### src/rtl/lotr_pkg.sv
// Shared instruction-memory constants and the byte-controller state type.
package lotr_pkg;

  localparam int MSB_I_MEM  = 11;
  localparam int SIZE_I_MEM = 1 << (MSB_I_MEM + 1);

  typedef enum logic [1:0] {
    IDLE   = 2'd0,
    ACCESS = 2'd1,
    DRAIN  = 2'd2,
    RESP   = 2'd3
  } t_i_mem_ctrl_st;

endpackage

### src/rtl/rr_arb2.sv
// Two-requester round-robin arbiter; last_grant flips only on an accepted grant.
module rr_arb2 (
  input  logic clock,
  input  logic rst,
  input  logic i_valid0,
  input  logic i_valid1,
  input  logic i_accept,
  output logic o_grant0,
  output logic o_grant1
);

  logic r_last_grant;

  // On a tie, the requester that was not granted last wins.
  always_comb begin
    o_grant0 = i_valid0 && (!i_valid1 || r_last_grant);
    o_grant1 = i_valid1 && !o_grant0;
  end

  always_ff @(posedge clock) begin
    if (rst) begin
      r_last_grant <= 1'b1;
    end else if (i_accept) begin
      r_last_grant <= o_grant1;
    end
  end

endmodule

### src/rtl/i_mem_byte_ctrl.sv
// Serializes arbitrated 32-bit word reads/writes into four byte accesses on
// instruction-memory port B and reassembles read bytes into a word.
//
//   state  | meaning
//   IDLE   | arbitrate, accept at most one request
//   ACCESS | four byte cycles, k = 0..3
//   DRAIN  | reads only: capture the last registered byte
//   RESP   | one-cycle completion pulse to the latched requester
module i_mem_byte_ctrl
  import lotr_pkg::*;
#(
  parameter int MEM_MSB = MSB_I_MEM
) (
  input  logic               clock,
  input  logic               rst,
  input  logic               req0_valid,
  output logic               req0_ready,
  input  logic               req0_wr,
  input  logic [MEM_MSB:0]   req0_addr,
  input  logic [31:0]        req0_wdata,
  input  logic [3:0]         req0_be,
  output logic               rsp0_valid,
  output logic [31:0]        rsp0_rdata,
  input  logic               req1_valid,
  output logic               req1_ready,
  input  logic               req1_wr,
  input  logic [MEM_MSB:0]   req1_addr,
  input  logic [31:0]        req1_wdata,
  input  logic [3:0]         req1_be,
  output logic               rsp1_valid,
  output logic [31:0]        rsp1_rdata,
  output logic [MEM_MSB:0]   mem_address,
  output logic [7:0]         mem_data,
  output logic               mem_rden,
  output logic               mem_wren,
  input  logic [7:0]         mem_q,
  output logic               busy
);

  t_i_mem_ctrl_st r_state;
  t_i_mem_ctrl_st w_next;

  logic [MEM_MSB:2] r_addr;
  logic             r_wr;
  logic [31:0]      r_wdata;
  logic [3:0]       r_be;
  logic             r_id;
  logic [1:0]       r_k;
  logic [31:0]      r_rdata;
  logic             r_cap_vld;
  logic [1:0]       r_cap_k;

  logic       w_grant0;
  logic       w_grant1;
  logic       w_idle;
  logic       w_accept;
  logic [4:0] w_bsel;
  logic [4:0] w_cap_sel;
  logic       w_unused;

  assign w_unused  = ^{req0_addr[1:0], req1_addr[1:0]};
  assign w_idle    = (r_state == IDLE) && !rst;
  assign w_accept  = w_idle && (w_grant0 || w_grant1);
  assign w_bsel    = {r_k, 3'b000};
  assign w_cap_sel = {r_cap_k, 3'b000};

  rr_arb2 u_arb (
    .clock    (clock),
    .rst      (rst),
    .i_valid0 (req0_valid),
    .i_valid1 (req1_valid),
    .i_accept (w_accept),
    .o_grant0 (w_grant0),
    .o_grant1 (w_grant1)
  );

  always_ff @(posedge clock) begin
    if (rst) begin
      r_state <= IDLE;
    end else begin
      r_state <= w_next;
    end
  end

  always_comb begin
    w_next = r_state;
    case (r_state)
      IDLE:    if (w_accept) w_next = ACCESS;
      ACCESS:  if (r_k == 2'd3) w_next = r_wr ? RESP : DRAIN;
      DRAIN:   w_next = RESP;
      RESP:    w_next = IDLE;
      default: w_next = IDLE;
    endcase
  end

  // Bytes come back one cycle after their access, so capture lags k by one.
  always_ff @(posedge clock) begin
    if (rst) begin
      r_addr    <= '0;
      r_wr      <= 1'b0;
      r_wdata   <= '0;
      r_be      <= '0;
      r_id      <= 1'b0;
      r_k       <= '0;
      r_rdata   <= '0;
      r_cap_vld <= 1'b0;
      r_cap_k   <= '0;
    end else begin
      r_cap_vld <= (r_state == ACCESS) && !r_wr;
      r_cap_k   <= r_k;
      if (w_accept) begin
        r_id    <= w_grant1;
        r_addr  <= w_grant1 ? req1_addr[MEM_MSB:2] : req0_addr[MEM_MSB:2];
        r_wr    <= w_grant1 ? req1_wr    : req0_wr;
        r_wdata <= w_grant1 ? req1_wdata : req0_wdata;
        r_be    <= w_grant1 ? req1_be    : req0_be;
        r_k     <= '0;
        r_rdata <= '0;
      end
      if (r_state == ACCESS) begin
        r_k <= r_k + 2'd1;
      end
      if (r_cap_vld) begin
        r_rdata[w_cap_sel +: 8] <= mem_q;
      end
    end
  end

  always_comb begin
    req0_ready  = w_idle && w_grant0;
    req1_ready  = w_idle && w_grant1;
    rsp0_valid  = 1'b0;
    rsp1_valid  = 1'b0;
    rsp0_rdata  = '0;
    rsp1_rdata  = '0;
    mem_address = '0;
    mem_data    = '0;
    mem_rden    = 1'b0;
    mem_wren    = 1'b0;
    busy        = (r_state != IDLE);
    case (r_state)
      ACCESS: begin
        mem_address = {r_addr, r_k};
        mem_rden    = !r_wr;
        mem_wren    = r_wr && r_be[r_k];
        mem_data    = r_wr ? r_wdata[w_bsel +: 8] : 8'h00;
      end
      RESP: begin
        if (r_id) begin
          rsp1_valid = 1'b1;
          rsp1_rdata = r_wr ? 32'h0 : r_rdata;
        end else begin
          rsp0_valid = 1'b1;
          rsp0_rdata = r_wr ? 32'h0 : r_rdata;
        end
      end
      default: ;
    endcase
  end

endmodule
### config.mk
export PLATFORM = ihp-sg13g2
export DESIGN_NAME = i_mem_byte_ctrl
export DESIGN_NICKNAME = d
export VERILOG_FILES = /design/src/rtl/lotr_pkg.sv /design/src/rtl/rr_arb2.sv /design/src/rtl/i_mem_byte_ctrl.sv
export SDC_FILE = /design/constraint.sdc
export NUM_CORES = 1
export LEC_CHECK = 0
export BUFFER_PORTS_ARGS = -buffer_cell sg13g2_buf_2
export CAP_MARGIN = 20
export CORE_ASPECT_RATIO = 1.75
export CORE_MARGIN = 35
export CORE_UTILIZATION = 31
export CTS_CLUSTER_DIAMETER = 40
export CTS_CLUSTER_SIZE = 5
export DETAILED_ROUTE_END_ITERATION = 8
export PLACE_DENSITY = 0.51
export SYNTH_ARGS = -nofsm -noshare
export SYNTH_HDL_FRONTEND = slang
export SYNTH_HIERARCHICAL = 1
export SYNTH_SLANG_ARGS = --single-unit
### constraint.sdc
create_clock -name clock -period 2.4 [get_ports clock]
set_clock_uncertainty 0.05 [all_clocks]
set_input_delay 0.48 -clock clock [delete_from_list [all_inputs] [get_ports clock]]
set_output_delay 0.48 -clock clock [all_outputs]
set_load 0.005 [all_outputs]
==> results of run 1 <==
## layout make-up
type	count	area [um2]
clock inverter	8	43.5
fill	1994	18800
tie	88	639
sequential	88	4310
inverter	7	39.9
timing repair buffer	257	2230
clock buffer	17	749
multi-input combinational	393	4870
## cells in the mapped netlist, types with 9 or more instances
cell      number  share of area
nor2b_1       68          0.062
or2_1         15          0.014
nand2b_1      20          0.018
and2_1        79          0.072
o21ai_1       26          0.024
a21o_1         9          0.011
nand2_1       13         0.0094
a221oi_1      10          0.015
nand3b_1      27          0.034
mux4_1         9          0.034
dfrbpq_1      88           0.43
buf_1         21          0.015
mux2_1        94           0.17
buf_2         13          0.012
## tightest hold or removal path: cells and delay by family, from the launching register on
family,cells,cell delay (ns)
and+or+nand+nor,1,0.05
AOI/OAI and AO/OA,1,0.05
DFF,1,0.19
## report_power, final
part,switching [mW],total (mW),internal (mW)
sequential,0.0396,2.15,2.11
combinational,0.178,0.450,0.272
clock,0.474,1.48,1.01
total,0.691,4.08,3.39
## flip-flops by register name, indices dropped and copies added (netlist names)
register / cells
r_addr: 10
r_be: 4
r_cap_k: 2
r_cap_vld: 1
r_id: 1
r_k: 2
r_rdata: 32
r_state: 2
r_wdata: 32
r_wr: 1
u_arb/r_last_grant: 1
## per-stage QoR
stage	worst slack, ns	hold slack [ns]	util
after floorplan	0.881	0.240	-
after global placement	0.481	0.255	0.381
after detailed placement	0.478	0.258	0.381
after CTS	0.234	0.267	0.406
after global routing	0.119	0.276	0.406
final	0.286	0.263	0.406
## logic make-up after synthesis
| family | share of synthesized area |
|---|---|
| and+or+nand+nor | 0.228 |
| other | 0.00145 |
| AOI/OAI and AO/OA | 0.0538 |
| DFF | 0.432 |
| buffers and inverters | 0.0797 |
| muxes | 0.205 |
## routing by layer
| metal | global-route usage | share of wire | up-vias |
|---|---|---|---|
| Metal1 | - | - | 2445 |
| Metal2 | 0.135 | 0.51 | 2035 |
| Metal3 | 0.0944 | 0.47 | 48 |
| Metal4 | 0 | 0.015 | 0 |
| Metal5 | 0 | 0 | - |
## final timing paths
kind,startpoint,to,slack (ns),cells past startpoint
max,r_state[1],rsp1_rdata[29],0.29,6
min,r_rdata[14],r_rdata[14],0.26,2
max reg2reg,u_arb/r_last_grant,r_be[1],0.87,7
min reg2reg,r_rdata[14],r_rdata[14],0.26,2
==> summary.txt, run 1 <==
Least-Margin Pin Slew: 0.342 ns
Critical-path top delay cell: nor2b_1
Crit path top cell by count: buf_1
Final max-slew violation count: 0
Startpoint types: flop
First-pass GRT wire length: 38.5 mm
CTS tree: done
Residual DRC count: 0
CP Cell Sequence: and3_2, nor2b_1, buf_1, buf_1, and2_1, buf_2
Initial Util: 0.315
Non-filler instance count after layout: 858
Hpwl dp: 23.2 mm
IO Pins: 201
Nets: 962
GPL Wtd Cong: 0.581
Slew HR: 0.863
CTS HTree Levels: 4
Worst VDD drop: 9.53 mV
CTS Buf Count: 17
Pwr dens: 317 nW/um2
DR WL Metal4: 414 um
Starting DRT DRC Count: 195
# hold bufs at CTS: 0
ANT cells: 0
Number of synthesized register bits: 88
Die X: 206 um
Post-DRT Antenna Nets: 0
Post-DP Area: 12,100 um2
Worst EP arrival: 1.58 ns
I/O Buffers: 196
Setup TNS: 0 ns
Max stage delay on crit path: 0.31 ns
Register area share after synthesis: 0.432
# placed instances: 833
Vias per cell: 5.28
Most common cell after layout, fill and taps aside: buf_2
Cell Rows: 62
Initial antenna violation count: 0
Design area: 12,900 um2
Synth Area per Inst: 18.5 um2
Lkg Pwr: 1250 nW
Die area: 63,200 um2
Max cap viols: 0
Post-Syn Instances: 541
Core area: 31,700 um2
Post_cts resized: 0
Metal3 WL: 12.8 mm
All-Layer GR Usage: 0.0565
Synth Cell Area: 9990 um2
Height of the die: 307 um
CP Data Required Time: 1.87 ns
Most frequent cells in the layout: buf_2 (199), mux2_1 (94), dfrbpq_1 (88), tiehi (88), and2_1 (79)
Max-fanout violation count: 1
Crit share post-route: 0.881
Status: finished with violations
WL/cell: 31.6 um
Layout area overhead: 28.9%
Setup crit end kind: primary output
Bufs on Longest Clock Path: 2
Share of cells above drive strength 1: 0.261
Final setup fails: 0
Metal2 WL: 13.8 mm
Vias in the first global route: 5,044
YS warnings: 4
Distinct cells, synth: 31
RSZ-0062 raised after global routing: no
CTS sink count: 88
Clock latency on the worst-skew pair: 0.29 ns
Final WL: 27.1 mm
Critical path buffers and inverters: 3
# Taps: 0
Fmax: 473 MHz
Crit Path Class: flop to primary output
HP Class: flop to flop
Largest net degree at the start of global routing: 17
Failing checks: max-fanout violations
Setup repair bufs after CTS: 0
Via count: 4,528
Crit path max-delay family: simple AND/OR/NAND/NOR gates
Clock slew seen by the registers of the worst setup and hold paths: 0.03 ns
Root Driver: buf_8
Top_reg_cell synth: dfrbpq_1
Total power: 4.08 mW
Drt first pass iters: 4
Gr ovfl total: 0
Period minus WS final: 2.11 ns
Fin. Hold Viols: 0
Crit path max fanout: 8
Note: power is estimated with default switching activity, not from simulation.
==> run 2: changes to the inputs <==
Settings changed: BUFFER_PORTS_ARGS -buffer_cell sg13g2_buf_2 to -buffer_cell sg13g2_buf_1.
==> summary.txt, run 2 (synthesized netlist as in run 1, its figures left out) <==
Status: finished with violations
Failing checks: max-fanout violations
All-Layer GR Usage: 0.0555
Largest net degree at the start of global routing: 17
I/O Buffers: 196
Worst r2r src: u_arb/r_last_grant
Pwr dens: 325 nW/um2
Hpwl dp: 23.1 mm
RR Endpoint: r_wdata[20]
GPL Wtd Cong: 0.593
Die area: 63,200 um2
Vias in the first global route: 4,855
Root Driver: buf_8
Most common cell after layout, fill and taps aside: buf_1
Max-fanout violation count: 1
DP Worst Slack: 0.483 ns
Bufs on Longest Clock Path: 2
Setup TNS: 0 ns
# hold bufs at CTS: 0
Die X: 206 um
Initial Util: 0.315
Via count: 4,517
FILL cells: 2,025
CP Data Required Time: 1.87 ns
Residual DRC count: 0
Post-DRT Antenna Nets: 0
CTS sink count: 88
ANT cells: 0
Cell Rows: 62
Startpoint types: flop
Final WL: 26.6 mm
IO Pins: 201
Gr ovfl total: 0
Lkg Pwr: 1260 nW
Setup ws final: 0.276 ns
Setup repair bufs after CTS: 0
Largest regs: r_rdata (32), r_wdata (32), r_addr (10)
Final max-slew violation count: 0
Slew HR: 0.858
Worst hold endpoint: r_rdata[23]
Reg area: 4310 um2
Final setup fails: 0
CTS HTree Levels: 4
CTS tree: done
Starting DRT DRC Count: 178
R2R Setup Slk: 0.87 ns
# Taps: 0
RSZ-0062 raised after global routing: no
First-pass GRT wire length: 37.8 mm
Max cap viols: 0
Worst EP arrival: 1.59 ns
Worst VDD drop: 5.88 mV
Post_cts resized: 0
Final core occ: 0.395
CTS Buf Count: 17
Initial antenna violation count: 0
Drt first pass iters: 4
R2R cell count: 7
Vias per cell: 5.27
Fmax: 471 MHz
HP Class: flop to flop
Crit share post-route: 0.885
Multi-input logic area: 4870 um2
Share of cells above drive strength 1: 0.0350
Setup crit end kind: primary output
HP Start: r_rdata[23]
Core area: 31,700 um2
Hold path depth: 2
WL/cell: 31.1 um
Clock slew seen by the registers of the worst setup and hold paths: 0.03 ns
Clock latency on the worst-skew pair: 0.29 ns
Least-Margin Pin Slew: 0.357 ns
Crit Path Class: flop to primary output
Crit path max fanout: 8
Layout area overhead: 25.3%
Height of the die: 307 um
Fin. Hold Viols: 0
Period minus WS final: 2.12 ns
Most frequent cells in the layout: buf_1 (251), mux2_1 (94), dfrbpq_1 (88), tiehi (88), and2_1 (79)
Nets: 961
Hold WS: 0.259 ns
==> run 2: changes by cell type in the layout (fill, tap and decap cells not counted) <==
| cell | before | now |
|---|---|---|
| buf_2 | 199 | 5 |
| buf_1 | 58 | 251 |
==> run 2: worst max path at each step <==
stage | slack (ns) | to | start | depth (start not counted)
final | 0.28 | rsp1_rdata[23] | r_state[1] | 6
after CTS | 0.21 | rsp1_rdata[22] | r_state[1] | 6
after global routing | 0.10 | rsp1_rdata[30] | r_state[0] | 6
after global placement | 0.52 | r_wdata[29] | req0_valid | 8
after detailed placement | 0.48 | r_wdata[20] | req0_valid | 8
after floorplan | 0.88 | req1_ready | req0_valid | 5
==> run 2: power breakdown <==
group	internal, mW	switching, mW
clock	1.01	0.478
sequential	2.11	0.0408
combinational	0.252	0.176
total	3.37	0.695
==> run 2: worst max-delay path: stages, from the launching register on <==
cell and delay [ns]:
dfrbpq_1 0.27, and3_2 0.19, nor2b_1 0.28, buf_1 0.21, buf_1 0.16, and2_1 0.11
buf_1 0.08
==> run 2: per-stage QoR <==
step	instances	area (um2)	total power, mW
floorplan	627	10600	2.51
global placement	832	11700	2.59
detailed placement	832	11700	2.60
CTS	857	12500	4.11
global route	857	12500	4.20
finish	857	12500	4.06
==> run 2: metal layers <==
metal,wire (um),vias up,GRT usage
Metal1,-,2442,-
Metal2,13600,2024,0.132
Metal3,12700,49,0.0932
Metal4,319,2,0.00103
Metal5,12,-,0
==> run 2: final cells by class <==
cell class / instances / share of cell area
clock buffers: 17 / 0.0599
clock inverters: 8 / 0.00348
tie cells: 88 / 0.0510
repair buffers: 256 / 0.149
flip-flops and latches: 88 / 0.344
multi-input cells: 393 / 0.389
inverters: 7 / 0.00319
==> run 3: changes to the inputs <==
Settings changed: PLACE_DENSITY 0.51 to unset, PLACE_DENSITY_LB_ADDON set to 0.2.
==> summary.txt, run 3 (synthesized netlist as in run 1, its figures left out) <==
Status: finished with violations
Failing checks: max-fanout violations
Setup TNS: 0 ns
ANT cells: 0
RSZ-0062 raised after global routing: no
WL/cell: 30.1 um
CTS HTree Levels: 4
GPL Wtd Cong: 0.575
Cell Rows: 62
FILL cells: 2,043
Fmax: 473 MHz
Root Driver: buf_8
IO Pins: 201
Vias in the first global route: 4,527
Die X: 206 um
Vias per cell: 5.09
Clock slew seen by the registers of the worst setup and hold paths: 0.03 ns
Post-DP Area: 11,700 um2
CTS tree: done
Crit share post-route: 0.881
Design area: 12,500 um2
Non-filler instance count after layout: 856
DR top layer: Metal4
CTS Buf Count: 17
# placed instances: 831
Metal2 WL: 12.9 mm
Final core occ: 0.395
Final max-slew violation count: 0
Worst VDD drop: 6.68 mV
Max-fanout violation count: 1
Max stage delay on crit path: 0.32 ns
Critical-path top delay cell: nor2b_1
Setup crit end kind: primary output
Share of cells above drive strength 1: 0.0362
Slew HR: 0.856
HP Class: flop to flop
Initial Util: 0.315
Via count: 4,360
Most frequent cells in the layout: buf_1 (249), mux2_1 (94), dfrbpq_1 (88), tiehi (88), and2_1 (79)
First-pass GRT wire length: 35.9 mm
Starting DRT DRC Count: 213
DR WL Metal4: 667 um
Nets: 960
Final setup fails: 0
Residual DRC count: 0
Layout area overhead: 25.3%
I/O Buffers: 196
# Taps: 0
# hold bufs at CTS: 0
Die area: 63,200 um2
Crit Path Class: flop to primary output
Post_cts resized: 0
Drt first pass iters: 4
Initial antenna violation count: 0
Startpoint types: flop
Largest regs: r_rdata (32), r_wdata (32), r_addr (10)
Period minus WS final: 2.11 ns
CP Data Required Time: 1.87 ns
Least-Margin Pin Slew: 0.362 ns
Crit path top cell by count: buf_1
CTS sink count: 88
Crit path max fanout: 8
Final WL: 25.8 mm
All-Layer GR Usage: 0.0537
Setup repair bufs after CTS: 0
Worst EP arrival: 1.58 ns
Metal3 WL: 12.2 mm
Gr ovfl total: 0
Hpwl dp: 22.1 mm
Most common cell after layout, fill and taps aside: buf_1
Max cap viols: 0
Clock latency on the worst-skew pair: 0.30 ns
Lkg Pwr: 1250 nW
Largest net degree at the start of global routing: 17
CP Cell Sequence: and3_2, nor2b_1, buf_2, buf_1, and2_1, buf_1
Fin. Hold Viols: 0
Bufs on Longest Clock Path: 2
Core area: 31,700 um2
Height of the die: 307 um
Pwr dens: 324 nW/um2
Post-DRT Antenna Nets: 0
## run 3: metrics by stage
| stage | power [mW] | setup WS (ns) | hold slack, ns |
|---|---|---|---|
| after floorplan | 2.51 | 0.881 | 0.240 |
| after global placement | 2.59 | 0.478 | 0.252 |
| after detailed placement | 2.59 | 0.474 | 0.255 |
| after CTS | 4.10 | 0.176 | 0.263 |
| after global routing | 4.20 | 0.0558 | 0.274 |
| final | 4.06 | 0.286 | 0.259 |
## run 3: area by class of cell
class	count	area (um2)	share of cell area
Tie cell	88	639	0.0510
Clock inverter	8	43.5	0.00348
Timing Repair Buffer	255	1870	0.149
Clock buffer	17	749	0.0599
Inverter	7	39.9	0.00319
Sequential cell	88	4310	0.344
Multi-Input combinational cell	393	4870	0.389
## run 3: worst max-delay path, delay by kind of cell (launching register included)
family	cells	cell delay, ns
flops	1	0.26
buf+inv	3	0.41
simple gates	3	0.63
## run 3: final timing paths
kind | endpoint | depth (start not counted) | slack (ns) | startpoint
worst max-delay path | rsp1_rdata[15] | 6 | 0.29 | r_state[1]
worst min-delay path | r_rdata[21] | 2 | 0.26 | r_rdata[21]
worst max register to register | r_wdata[30] | 7 | 0.87 | u_arb/r_last_grant
worst min register to register | r_rdata[21] | 2 | 0.26 | r_rdata[21]
## run 3: power breakdown
group	switching, mW	total (mW)	internal (mW)
Combinational	0.171	0.423	0.251
Sequential	0.0379	2.15	2.11
Clock	0.479	1.49	1.01
## run 3: routing by layer
metal	up-vias	track usage
Metal1	2443	-
Metal2	1875	0.131
Metal3	42	0.0882
Metal4	0	0
Metal5	-	0
